--- src/rtl/truth_table_sweeper_pkg.sv ---
// Shared types and limits for the truth-table sweeper: FSM state encoding,
// parameter ceilings and the settle-timer load helper.
package truth_table_sweeper_pkg;

    localparam int unsigned MAX_N_IN       = 8;
    localparam int unsigned MAX_SETTLE_CYC = 15;
    localparam int unsigned SETTLE_W       = $clog2(MAX_SETTLE_CYC + 1);

    typedef enum logic [1:0] {
        IDLE   = 2'd0,
        SETTLE = 2'd1,
        CHECK  = 2'd2,
        DONE   = 2'd3
    } sweep_state_e;

    // The timer counts down to zero inclusive, so it is loaded with one less
    // than the number of settle cycles wanted.
    function automatic logic [SETTLE_W-1:0] settle_load(input int unsigned cyc);
        return SETTLE_W'(cyc - 1);
    endfunction

endpackage

--- src/rtl/truth_table_sweeper_if.sv ---
// Control/status and function-under-test signals of the sweeper, grouped so
// the controlling side (master) and the sweeper (slave) share one bundle.
interface truth_table_sweeper_if #(
    parameter int unsigned N_IN = 3
);
    logic                   start;
    logic [2**N_IN-1:0]     expected;
    logic [N_IN-1:0]        dut_in;
    logic                   dut_out;
    logic                   busy;
    logic                   done;
    logic                   pass;
    logic [N_IN:0]          fail_count;
    logic                   first_fail_valid;
    logic [N_IN-1:0]        first_fail_vec;

    modport master (
        output start, expected, dut_out,
        input  dut_in, busy, done, pass, fail_count, first_fail_valid, first_fail_vec
    );

    modport slave (
        input  start, expected, dut_out,
        output dut_in, busy, done, pass, fail_count, first_fail_valid, first_fail_vec
    );
endinterface

--- src/rtl/truth_table_sweeper_settle_timer.sv ---
// Loadable down-counter; tc pulses for one cycle once the loaded count has
// run down to zero, then stays low until the next load.
module settle_timer
    import truth_table_sweeper_pkg::*;
#(
    parameter int unsigned W = SETTLE_W
) (
    input  logic         clk,
    input  logic         reset,
    input  logic         load,
    input  logic [W-1:0] load_val,
    output logic         tc
);

    logic [W-1:0] count_q;
    logic         armed_q;

    assign tc = armed_q && (count_q == '0);

    always_ff @(posedge clk) begin
        if (reset) begin
            count_q <= '0;
            armed_q <= 1'b0;
        end else if (load) begin
            count_q <= load_val;
            armed_q <= 1'b1;
        end else if (tc) begin
            armed_q <= 1'b0;
        end else if (armed_q) begin
            count_q <= count_q - 1'b1;
        end
    end

endmodule

--- src/rtl/truth_table_sweeper.sv ---
// Exhaustively drives every input vector of an N_IN-input combinational
// function, compares its response with a latched golden truth table and
// reports fail count, first failing vector and pass/done status.
module truth_table_sweeper
    import truth_table_sweeper_pkg::*;
#(
    parameter int unsigned N_IN         = 3,
    parameter int unsigned SETTLE_CYC   = 1,
    parameter bit          STOP_ON_FAIL = 1'b0
) (
    input  logic                  clk,
    input  logic                  reset,
    truth_table_sweeper_if.slave  bus
);

    localparam int unsigned N_VEC = 2**N_IN;

    sweep_state_e        state_q, state_d;
    logic [N_VEC-1:0]    exp_q;
    logic [N_IN-1:0]     vec_q;
    logic [N_IN:0]       fail_q;
    logic                ffv_q;
    logic [N_IN-1:0]     ffvec_q;

    logic                accept;
    logic                check_en;
    logic                advance;
    logic                timer_load;
    logic                timer_tc;
    logic                mismatch;
    logic                last_vec;

    assign mismatch = (bus.dut_out != exp_q[vec_q]);
    assign last_vec = &vec_q;

    settle_timer #(
        .W (SETTLE_W)
    ) u_settle_timer (
        .clk      (clk),
        .reset    (reset),
        .load     (timer_load),
        .load_val (settle_load(SETTLE_CYC)),
        .tc       (timer_tc)
    );

    always_ff @(posedge clk) begin
        if (reset) begin
            state_q <= IDLE;
        end else begin
            state_q <= state_d;
        end
    end

    always_comb begin
        state_d    = state_q;
        accept     = 1'b0;
        check_en   = 1'b0;
        advance    = 1'b0;
        timer_load = 1'b0;
        bus.busy   = 1'b0;
        bus.done   = 1'b0;
        bus.pass   = 1'b0;

        unique case (state_q)
            IDLE, DONE: begin
                bus.done = (state_q == DONE);
                bus.pass = (state_q == DONE) && (fail_q == '0);
                if (bus.start) begin
                    accept     = 1'b1;
                    timer_load = 1'b1;
                    state_d    = SETTLE;
                end
            end
            SETTLE: begin
                bus.busy = 1'b1;
                if (timer_tc) begin
                    state_d = CHECK;
                end
            end
            CHECK: begin
                bus.busy = 1'b1;
                check_en = 1'b1;
                if (last_vec || (STOP_ON_FAIL && mismatch)) begin
                    state_d = DONE;
                end else begin
                    advance    = 1'b1;
                    timer_load = 1'b1;
                    state_d    = SETTLE;
                end
            end
            default: state_d = IDLE;
        endcase
    end

    // The golden table is captured at start so later changes on expected
    // cannot disturb a sweep already in progress.
    always_ff @(posedge clk) begin
        if (reset) begin
            exp_q   <= '0;
            vec_q   <= '0;
            fail_q  <= '0;
            ffv_q   <= 1'b0;
            ffvec_q <= '0;
        end else if (accept) begin
            exp_q  <= bus.expected;
            vec_q  <= '0;
            fail_q <= '0;
            ffv_q  <= 1'b0;
        end else if (check_en) begin
            if (mismatch) begin
                fail_q <= fail_q + 1'b1;
                if (!ffv_q) begin
                    ffv_q   <= 1'b1;
                    ffvec_q <= vec_q;
                end
            end
            if (advance) begin
                vec_q <= vec_q + 1'b1;
            end
        end
    end

    assign bus.dut_in           = vec_q;
    assign bus.fail_count       = fail_q;
    assign bus.first_fail_valid = ffv_q;
    assign bus.first_fail_vec   = ffvec_q;

endmodule

--- src/flat_wrapper.sv ---
// flat-port wrapper written by rule: the top's interface ports become plain ports
module truth_table_sweeper_flat import truth_table_sweeper_pkg::*;
#(
    parameter int unsigned N_IN         = 3,
    parameter int unsigned SETTLE_CYC   = 1,
    parameter bit          STOP_ON_FAIL = 1'b0
)
  (clk, reset, bus_start, bus_expected, bus_dut_out, bus_dut_in, bus_busy, bus_done, bus_pass, bus_fail_count, bus_first_fail_valid, bus_first_fail_vec);
  truth_table_sweeper_if #(.N_IN(N_IN)) bus_i ();
  input  logic clk;
  input  logic reset;
  input wire logic [$bits(bus_i.start)-1:0] bus_start;
  input wire logic [$bits(bus_i.expected)-1:0] bus_expected;
  input wire logic [$bits(bus_i.dut_out)-1:0] bus_dut_out;
  output wire logic [$bits(bus_i.dut_in)-1:0] bus_dut_in;
  output wire logic [$bits(bus_i.busy)-1:0] bus_busy;
  output wire logic [$bits(bus_i.done)-1:0] bus_done;
  output wire logic [$bits(bus_i.pass)-1:0] bus_pass;
  output wire logic [$bits(bus_i.fail_count)-1:0] bus_fail_count;
  output wire logic [$bits(bus_i.first_fail_valid)-1:0] bus_first_fail_valid;
  output wire logic [$bits(bus_i.first_fail_vec)-1:0] bus_first_fail_vec;
  assign bus_i.start = bus_start;
  assign bus_i.expected = bus_expected;
  assign bus_i.dut_out = bus_dut_out;
  assign bus_dut_in = bus_i.dut_in;
  assign bus_busy = bus_i.busy;
  assign bus_done = bus_i.done;
  assign bus_pass = bus_i.pass;
  assign bus_fail_count = bus_i.fail_count;
  assign bus_first_fail_valid = bus_i.first_fail_valid;
  assign bus_first_fail_vec = bus_i.first_fail_vec;
  truth_table_sweeper #(.N_IN(N_IN), .SETTLE_CYC(SETTLE_CYC), .STOP_ON_FAIL(STOP_ON_FAIL)) u_core (.clk(clk), .reset(reset), .bus(bus_i));
endmodule
--- config.mk ---
export PLATFORM = ihp-sg13g2
export DESIGN_NAME = truth_table_sweeper_flat
export DESIGN_NICKNAME = d
export VERILOG_FILES = /design/src/rtl/truth_table_sweeper_pkg.sv /design/src/rtl/truth_table_sweeper_if.sv /design/src/rtl/truth_table_sweeper_settle_timer.sv /design/src/rtl/truth_table_sweeper.sv /design/src/flat_wrapper.sv
export SDC_FILE = /design/constraint.sdc
export NUM_CORES = 1
export LEC_CHECK = 0
export BUFFER_PORTS_ARGS = -buffer_cell sg13g2_buf_1
export CAP_MARGIN = 20
export CELL_PAD_IN_SITES_DETAIL_PLACEMENT = 0
export CELL_PAD_IN_SITES_GLOBAL_PLACEMENT = 2
export CORE_UTILIZATION = 38
export CTS_BUF_LIST = sg13g2_buf_8
export DETAILED_ROUTE_END_ITERATION = 10
export PLACE_DENSITY_LB_ADDON = 0.1
export SLEW_MARGIN = 40
export SYNTH_ARGS = -nofsm -noshare
export SYNTH_HDL_FRONTEND = slang
export SYNTH_SLANG_ARGS = --single-unit
--- constraint.sdc ---
create_clock -name clk -period 1.51 [get_ports clk]
set_input_delay 0 -clock clk [delete_from_list [all_inputs] [get_ports clk]]
set_output_delay 0 -clock clk [all_outputs]
set_load 0.005 [all_outputs]
; Word level (Yosys, flattened, before mapping)
; Index checks and enable logic that the tools add are counted.
[totals]
in_bits = 12
word_cells = 54
ff_bits = 26
out_inout_bits = 14
[classes]
reduce_logical = 16
n_eq_ne = 6
n_lt_le_gt_ge = 1
bitwise_logic = 3
muxes = 17
add_sub_neg = 3
[ops]
columns = op, n
row1 = 1-bit two-way mux, 11
row2 = 4-bit zero test, 2
row3 = 2-bit AND reduction, 4
row4 = 2-bit OR reduction, 4
row5 = 2-bit two-way mux, 3
row6 = 2-bit case mux with 3 select lines, 1
row7 = 4-bit by 1-bit adder with 4-bit output (second input constant), 1
row8 = 2-bit == test (second input constant), 2
row9 = 3-bit by 4-bit less-than comparator with 1-bit output (second input constant), 1
row10 = 4-bit AND reduction, 1
row11 = 4-bit by 1-bit subtractor with 4-bit output (second input constant), 1
row12 = 3-bit by 1-bit adder with 3-bit output (second input constant), 1
row13 = 1-bit binary-select mux with 3-bit select, 1
row14 = 1-bit inverter, 3
row15 = 3-bit AND reduction, 1
row16 = 2-bit by 1-bit == test with 1-bit output (second input constant), 1
row17 = 1-bit logical AND, 2
row18 = 2-bit zero test, 1
row19 = 2-bit by 1-bit != test with 1-bit output (second input constant), 1
row20 = 2-bit != test (second input constant), 1
row21 = 1-bit case mux with 2 select lines, 1
row22 = 2-bit nonzero test, 1
row23 = 1-bit != test, 1

; Longest topological paths before layout
; Gate-level depths: netlist (run 1).
[depth]
ltp_word = 5
depth_mapped = 6
mapped_depth_nobuf = 5

; By module
; Synthesis (run 1) repeated with hierarchy kept, for this count alone.
[unflattened]
hier_cells = 163
hier_area_um2 = 2683.5
[modules_own_cells]
columns = module, cells_per_inst, area_per_inst_um2, instances, seq_area_each_um2
row1 = truth_table_sweeper, 129, 2180.9, 1, 1028.8
row2 = settle_timer, 34, 502.6, 1, 244.9

; Worst setup path before layout (run 1)
; Ideal clock, no wire load.
[synth_timing]
path_kind = reg-to-reg
from = register u_core.vec_q[0] (netlist: u_core.bus.dut_in[0])
to = register u_core.fail_q[3] (netlist: u_core.bus.fail_count[3])
setup_ns = 0.122
t_required_ns = 1.388
setup_slack_ns = 0.234
n_path_buf = 1
arrival_time_ns = 1.154
period_less_slack_ns = 1.276
path_stages_with_launch = 7
cell_sequence = dfrbpq_1 -> buf_16 -> mux2_1 -> mux4_1 -> xnor2_1 -> nor4_2 -> mux2_1
[synth_between]
elab_chain_cells = 4
[synth_lines]
columns = element, line_no
row1 = "start, declared", truth_table_sweeper.sv:20  ; logic [N_IN-1:0] vec_q;
row2 = "start signal, assigned", truth_table_sweeper.sv:118  ; vec_q <= vec_q + 1'b1;
row3 = 1-bit binary-select mux with 3-bit select, truth_table_sweeper.sv:33  ; assign mismatch = (bus.dut_out != exp_q[vec_q]);
row4 = 1-bit two-way mux (implied by the code), truth_table_sweeper.sv:33
row5 = 1-bit != test, truth_table_sweeper.sv:33
row6 = 2-bit AND reduction (no line), n/a
row7 = "end signal, assigned", truth_table_sweeper.sv:111  ; fail_q <= fail_q + 1'b1;
row8 = "end, declared", truth_table_sweeper.sv:21  ; logic [N_IN:0] fail_q;
; No other way between the ends. The select of a mux whose other input is x is not followed.
; A chain may end at the register's enable or synchronous reset.

; Worst setup path in the final report (run 1)
; Ends and elaborated chain as after synthesis.

==> impl_metrics.yaml, run 1 <==
job:
  maxCapViolCount: 0
finish:
  final_common_cell: "buf_1"
  areaGrowthSynthToFinish_pct: 19.1
  antennaDiodeCount: 0
  final_cell_mix: "buf_1 (30), dfrbpq_1 (26), tiehi (26)"
  fill_cells: 376
  num-nets-final: 212
  drive_gt1_share_pct: 5.50
  multi_input_comb_area_um2: 1080
  seqCellArea_um2: 1270
detailed_routing:
  viasPerCell: 5.10
  ant_nets: 0
  drcViolationCount: 0
  vias: 1020
  wl_per_cell_um: 19.8
  drt-total-wl_um: 3970
  initialDrtViolationCount: 31
  dr.pass1.iters: 2
power:
  powerDensity_nw_per_um2: 499
  p_sw_share_pct: 15.3
  comb_power_share_pct: 5.4
  net-switching-power_uw: 223
  peakVddDrop_mv: 3.25
  pwr-share-seq_pct: 66.1
  power_frac_clock_pct: 28.5
  power_leakage_uw: 0.201
  p_int_uw: 1230
  total_power_uw: 1460
sta:
  max_slew_margin_pct: 88.8
  finalMaxSlewViolations: 0
  worstMarginPinSlew_ns: 0.281
  final-hold-violation-count: 0
  setup_tns_ns: 0
  min_period_ns: 1.31
  setup_viol: 0
  finClkSkew_ns: 0.00271
  fin_crit_sh_pct: 86.5
  rsz0062_at_grt: "false"
  max_clock_freq_mhz: 766
  drv_fanout: 0
floorplan:
  fp.dieH_um: 115
  rows: 20
  nWellTaps: 0
  die_w_um: 115
  pin_count: 26
  dieArea_um2: 13300
  floorplan.initialDensity_pct: 40.8
  core-area_um2: 6020
yosys:
  yosysWarnings: 1
  ys_seq_area_share_pct: 51.9
  synth.top_cell.area_share_pct: 51.9
  yosysUniqueCellTypes: 24
  synth_cells: 141
  netlist_top_cells_area: "dfrbpq_1 (52%), nand2_1 (6.8%), a21oi_1 (5.9%), mux2_1 (5.9%), nor2_1 (4.4%)"
  yosys.area.top_type: "dfrbpq_1"
  ys_seq_elements: 26
  synth_area_um2: 2450
  avgSynthCellArea_um2: 17.4
global_routing:
  grt-ovfl-total: 0
  grt_pass1_wl_um: 6600
  antenna_found_initial: 0
  grt_pass1_vias: 1096
  grt_max_degree: 9
  grt_use_total_pct: 4.39
clock_tree:
  ctsHoldBuffers: 0
  cts_tree: "done"
  clock-sinks: 26
  htreeDepth: 2
  cts_resized: 0
  ctsLongestPathBuffers: 2
  cts_root_buf: "buf_8"
  cts.reportedPaths.clkPinSlew_ns: 0.03
  clk_latency_ns: 0.14
  cts_setup_buffers: 0
  numCtsBuffers: 5
status:
  status: "completed"
placement:
  dpl.hpwl_um: 3150
  io_buffers: 25
  place.gp.congestion: 0.480
setup_path:
  endpoint_kind: "register"
  required_ns: 1.53
  crit_path_max_fanout: 6
  critPathKind: "reg -> reg"
  crit_path_start_kind: "register"
  r2r_cells: 5
  cp.arrival_ns: 1.33
min_path:
  hold_depth: 3
  holdCritPathClass: "in -> reg"
## final timing paths
path / to / start / slack, ns
max reg2reg: u_core.bus.fail_count[3] / u_core.bus.dut_in[0] / 0.20
min reg2reg: u_core.exp_q[3] / u_core.exp_q[3] / 0.30
min: u_core.exp_q[0] / bus_expected[0] / 0.02
max: u_core.bus.fail_count[3] / u_core.bus.dut_in[0] / 0.20
## worst max-delay path, cell delays in order (launching register included)
cell,delay [ns]
dfrbpq_1,0.25
mux2_2,0.21
mux4_1,0.24
xnor2_1,0.14
nor4_2,0.15
mux2_1,0.19
## routing by layer
layer	up-vias	global-route usage [%]	wire [um]
Metal5	-	0	0
Metal4	0	0	3
Metal3	2	7.18	1790
Metal2	430	10.9	2170
Metal1	588	-	-
## power groups by stage
stage          combinational (uW)  clock [uW]  sequential [uW]
2_1_floorplan                55.4           0              969
3_3_place_gp                 77.0           0              973
3_5_place_dp                 78.9           0              972
4_1_cts                      79.5         431              963
5_1_grt                      91.5         456              964
6_report                     79.0         415              964
## cell usage after synthesis
| library cell | n |
|---|---|
| dfrbpq_1 | 26 |
| nand2_1 | 23 |
| a21oi_1 | 16 |
| nor2_1 | 15 |
| and2_1 | 10 |
| mux2_1 | 8 |
| inv_1 | 6 |
| mux2_2 | 4 |
| nor3_1 | 4 |
| or2_1 | 4 |
| xnor2_1 | 4 |
| nand3_1 | 3 |
| o21ai_1 | 3 |
| buf_1 | 2 |
| nand2b_1 | 2 |
| nor2b_1 | 2 |
| nor4_1 | 2 |
| and4_2 | 1 |
| buf_16 | 1 |
| mux4_1 | 1 |
| nand3b_1 | 1 |
| nor4_2 | 1 |
| or3_1 | 1 |
| tiehi | 1 |
## state kept, by name, indices dropped and copies added, names as in the netlist
register and flops:
u_core.bus.dut_in 3, u_core.bus.fail_count 4, u_core.bus.first_fail_valid 1, u_core.bus.first_fail_vec 3
u_core.exp_q 8, u_core.state_q 2, u_core.u_settle_timer.armed_q 1, u_core.u_settle_timer.count_q 4
## cells by family (layout without fill, tap and decap cells)
| kind of cell | count (synthesis) | after routing | share of synthesized area, % |
|---|---|---|---|
| AOI/OAI and AO/OA | 19 | 19 | 7.02 |
| other | 1 | 26 | 0.296 |
| DFF | 26 | 26 | 51.9 |
| muxes | 13 | 13 | 10.7 |
| buffers and inverters | 9 | 43 | 3.77 |
| xor gates and xnor gates | 4 | 4 | 2.37 |
| and+or+nand+nor | 69 | 69 | 23.9 |
## area by class of cell
type	instances	area share [%]
clock inverters	2	0.372
flip-flops and latches	26	43.6
clock buffers	5	4.03
inverters	6	1.12
repair buffers	30	7.45
multi-input cells	105	37.0
tie cells	26	6.46
## stage by stage
step | util (%) | std cells | cell area [um2] | worst slack, ns | hold WS (ns)
floorplan | - | 166 | 2640 | 0.234 | 0.0527
global placement | 46.4 | 193 | 2790 | 0.261 | 0.167
detailed placement | 46.4 | 193 | 2790 | 0.205 | 0.174
CTS | 48.5 | 200 | 2920 | 0.194 | 0.0182
global route | 48.5 | 200 | 2920 | 0.146 | 0.0233
finish | 48.5 | 200 | 2920 | 0.204 | 0.0237
Power figures use the tool's default switching activity.
==> run 2: changes to the inputs <==
--- a/config.mk
+++ b/config.mk
@@ -16,4 +16,5 @@
 export SLEW_MARGIN = 40
 export SYNTH_ARGS = -nofsm -noshare
 export SYNTH_HDL_FRONTEND = slang
+export SYNTH_HIERARCHICAL = 1
 export SYNTH_SLANG_ARGS = --single-unit
==> impl_metrics.yaml, run 2 <==
finish:
  top_register: "u_core/exp_q"
  fill_cells: 410
  final_cell_mix: "buf_1 (32), dfrbpq_1 (26), tiehi (26)"
  antennaDiodeCount: 0
  drive_gt1_share_pct: 5.33
  areaGrowthSynthToFinish_pct: 17.6
  largest_reg_flops: 8
  num-nets-final: 237
  stdcell_area_um2: 3160
  final_util_pct: 47.6
  final_common_cell: "buf_1"
power:
  comb_power_share_pct: 7.5
  p_int_uw: 1260
  pwr-share-seq_pct: 65.0
  p_sw_share_pct: 16.6
  power_frac_clock_pct: 27.6
  powerDensity_nw_per_um2: 480
  power_leakage_uw: 0.226
  net-switching-power_uw: 251
  peakVddDrop_mv: 9.92
global_routing:
  grt_pass1_wl_um: 7710
  use_metal4_pct: 0
  grt_pass1_vias: 1277
  busiest_layer: "Metal2"
  grt_use_total_pct: 4.90
  grt_max_degree: 9
  use_metal3_pct: 7.19
  grt-ovfl-total: 0
  grt_use_metal2_pct: 13.2
  antenna_found_initial: 0
clock_tree:
  numCtsBuffers: 5
  cts.reportedPaths.clkPinSlew_ns: 0.03
  ctsLongestPathBuffers: 2
  clock-sinks: 26
  htreeDepth: 2
  cts_resized: 0
  ctsHoldBuffers: 0
  clk_latency_ns: 0.14
  cts_setup_buffers: 0
  cts_tree: "done"
  cts_root_buf: "buf_8"
yosys:
  synth.top_cell.area_share_pct: 47.5
  synth_cells: 163
  ys.flop_type: "dfrbpq_1"
  avgSynthCellArea_um2: 16.5
  yosysWarnings: 5
  ys_seq_area_share_pct: 47.5
  yosysUniqueCellTypes: 28
  yosys.area.top_type: "dfrbpq_1"
  synth_area_um2: 2680
  netlist_top_cells_area: "dfrbpq_1 (47%), mux2_1 (8.1%), nand2_1 (6.2%), a21oi_1 (5.7%), mux2_2 (3.7%)"
  yosysMostFrequentCell: "dfrbpq_1"
  synth_common_cells: "dfrbpq_1 (26), nand2_1 (23), a21oi_1 (17)"
  ys_seq_elements: 26
detailed_routing:
  dr.pass1.iters: 4
  initialDrtViolationCount: 104
  wl_per_cell_um: 20.9
  viasPerCell: 5.31
  drt-total-wl_um: 4710
  drcViolationCount: 0
  ant_nets: 0
  vias: 1194
floorplan:
  pin_count: 26
  die_w_um: 119
  floorplan.initialDensity_pct: 40.5
  rows: 21
  dieArea_um2: 14200
  nWellTaps: 0
  core-area_um2: 6630
  fp.dieH_um: 119
placement:
  io_buffers: 25
  dpl.hpwl_um: 3770
  placed_cell_area_um2: 3030
  place.gp.congestion: 0.468
min_path:
  holdCritPathClass: "in -> reg"
sta:
  setup_viol: 0
  final-hold-violation-count: 0
  max_clock_freq_mhz: 765
  fin_crit_sh_pct: 86.6
  hold_slack_ns: 0.0256
  worstMarginPinSlew_ns: 0.378
  finalMaxSlewViolations: 0
  finClkSkew_ns: 0.00309
  setup_tns_ns: 0
  drv_fanout: 0
  max_slew_margin_pct: 84.9
  min_period_ns: 1.31
  rsz0062_at_grt: "false"
setup_path:
  cp.arrival_ns: 1.31
  critPathKind: "reg -> reg"
  crit_path_max_fanout: 8
  crit_path_start_kind: "register"
  required_ns: 1.51
  endpoint_kind: "register"
status:
  status: "completed"
job:
  maxCapViolCount: 0
[run 2: changes by cell type after synthesis, sizes merged, moves of 3 or more]
cell	before	now
nor2	15	12
or2	4	1
inv	6	13
nand3	3	7
nor2b	2	8
xnor2	4	1
and2	10	6
mux2	12	17
[run 2: power groups by stage]
| stage | registers, uW | clock network (uW) | logic (uW) |
|---|---|---|---|
| 3_5_place_dp | 993 | 0 | 113 |
| 4_1_cts | 984 | 433 | 113 |
| 5_1_grt | 987 | 459 | 130 |
| 2_1_floorplan | 989 | 0 | 84.7 |
| 6_report | 984 | 417 | 113 |
| 3_3_place_gp | 993 | 0 | 111 |
[run 2: path summary, 6_finish.rpt]
check	start	to	slack, ns	cells after the start
worst min-delay path	bus_expected[4]	u_core/exp_q[4]	0.03	3
worst max-delay path	u_core/bus.dut_in[0]	u_core/u_settle_timer/count_q[2]	0.20	6
worst min register to register	u_core/exp_q[4]	u_core/exp_q[4]	0.30	2
worst max register to register	u_core/bus.dut_in[0]	u_core/u_settle_timer/count_q[2]	0.20	6
[run 2: cell type report]
type	instances	area [um2]	share of cell area (%)
timing repair buffer	32	232	7.36
tie	30	218	6.90
multi-input combinational	117	1230	39.1
clock buffer	5	118	3.74
inverter	13	70.8	2.24
sequential	26	1270	40.3
clock inverter	2	10.9	0.345
[run 2: per-stage QoR]
stage | cells | power [uW] | setup slack, ns
after floorplan | 190 | 1070 | 0.324
final | 225 | 1520 | 0.202
after CTS | 225 | 1530 | 0.229
after detailed placement | 218 | 1110 | 0.239
after global routing | 225 | 1580 | 0.0873
after global placement | 218 | 1100 | 0.267
[run 2: critical path, stage by stage (launching register included)]
cell	delay, ns
dfrbpq_1	0.22
buf_1	0.15
and3_1	0.12
o21ai_1	0.31
or2_1	0.17
a21oi_1	0.04
nor4_1	0.15
[run 2: logic make-up (layout without fill, tap and decap cells)]
family                    after synthesis  after routing  synth area share (%)
muxes                                  18             18                  13.3
buffers and inverters                  17             52                  5.75
other                                   3             30                 0.811
DFF                                    26             26                  47.5
AOI/OAI and AO/OA                      26             26                  9.40
xor gates and xnor gates                1              1                 0.541
and+or+nand+nor                        72             72                  22.8
[run 2: metal layers]
metal	routed length, um	part of all wire, %
Metal5	0	0
Metal4	96	2.0
Metal3	1870	40
Metal2	2740	58
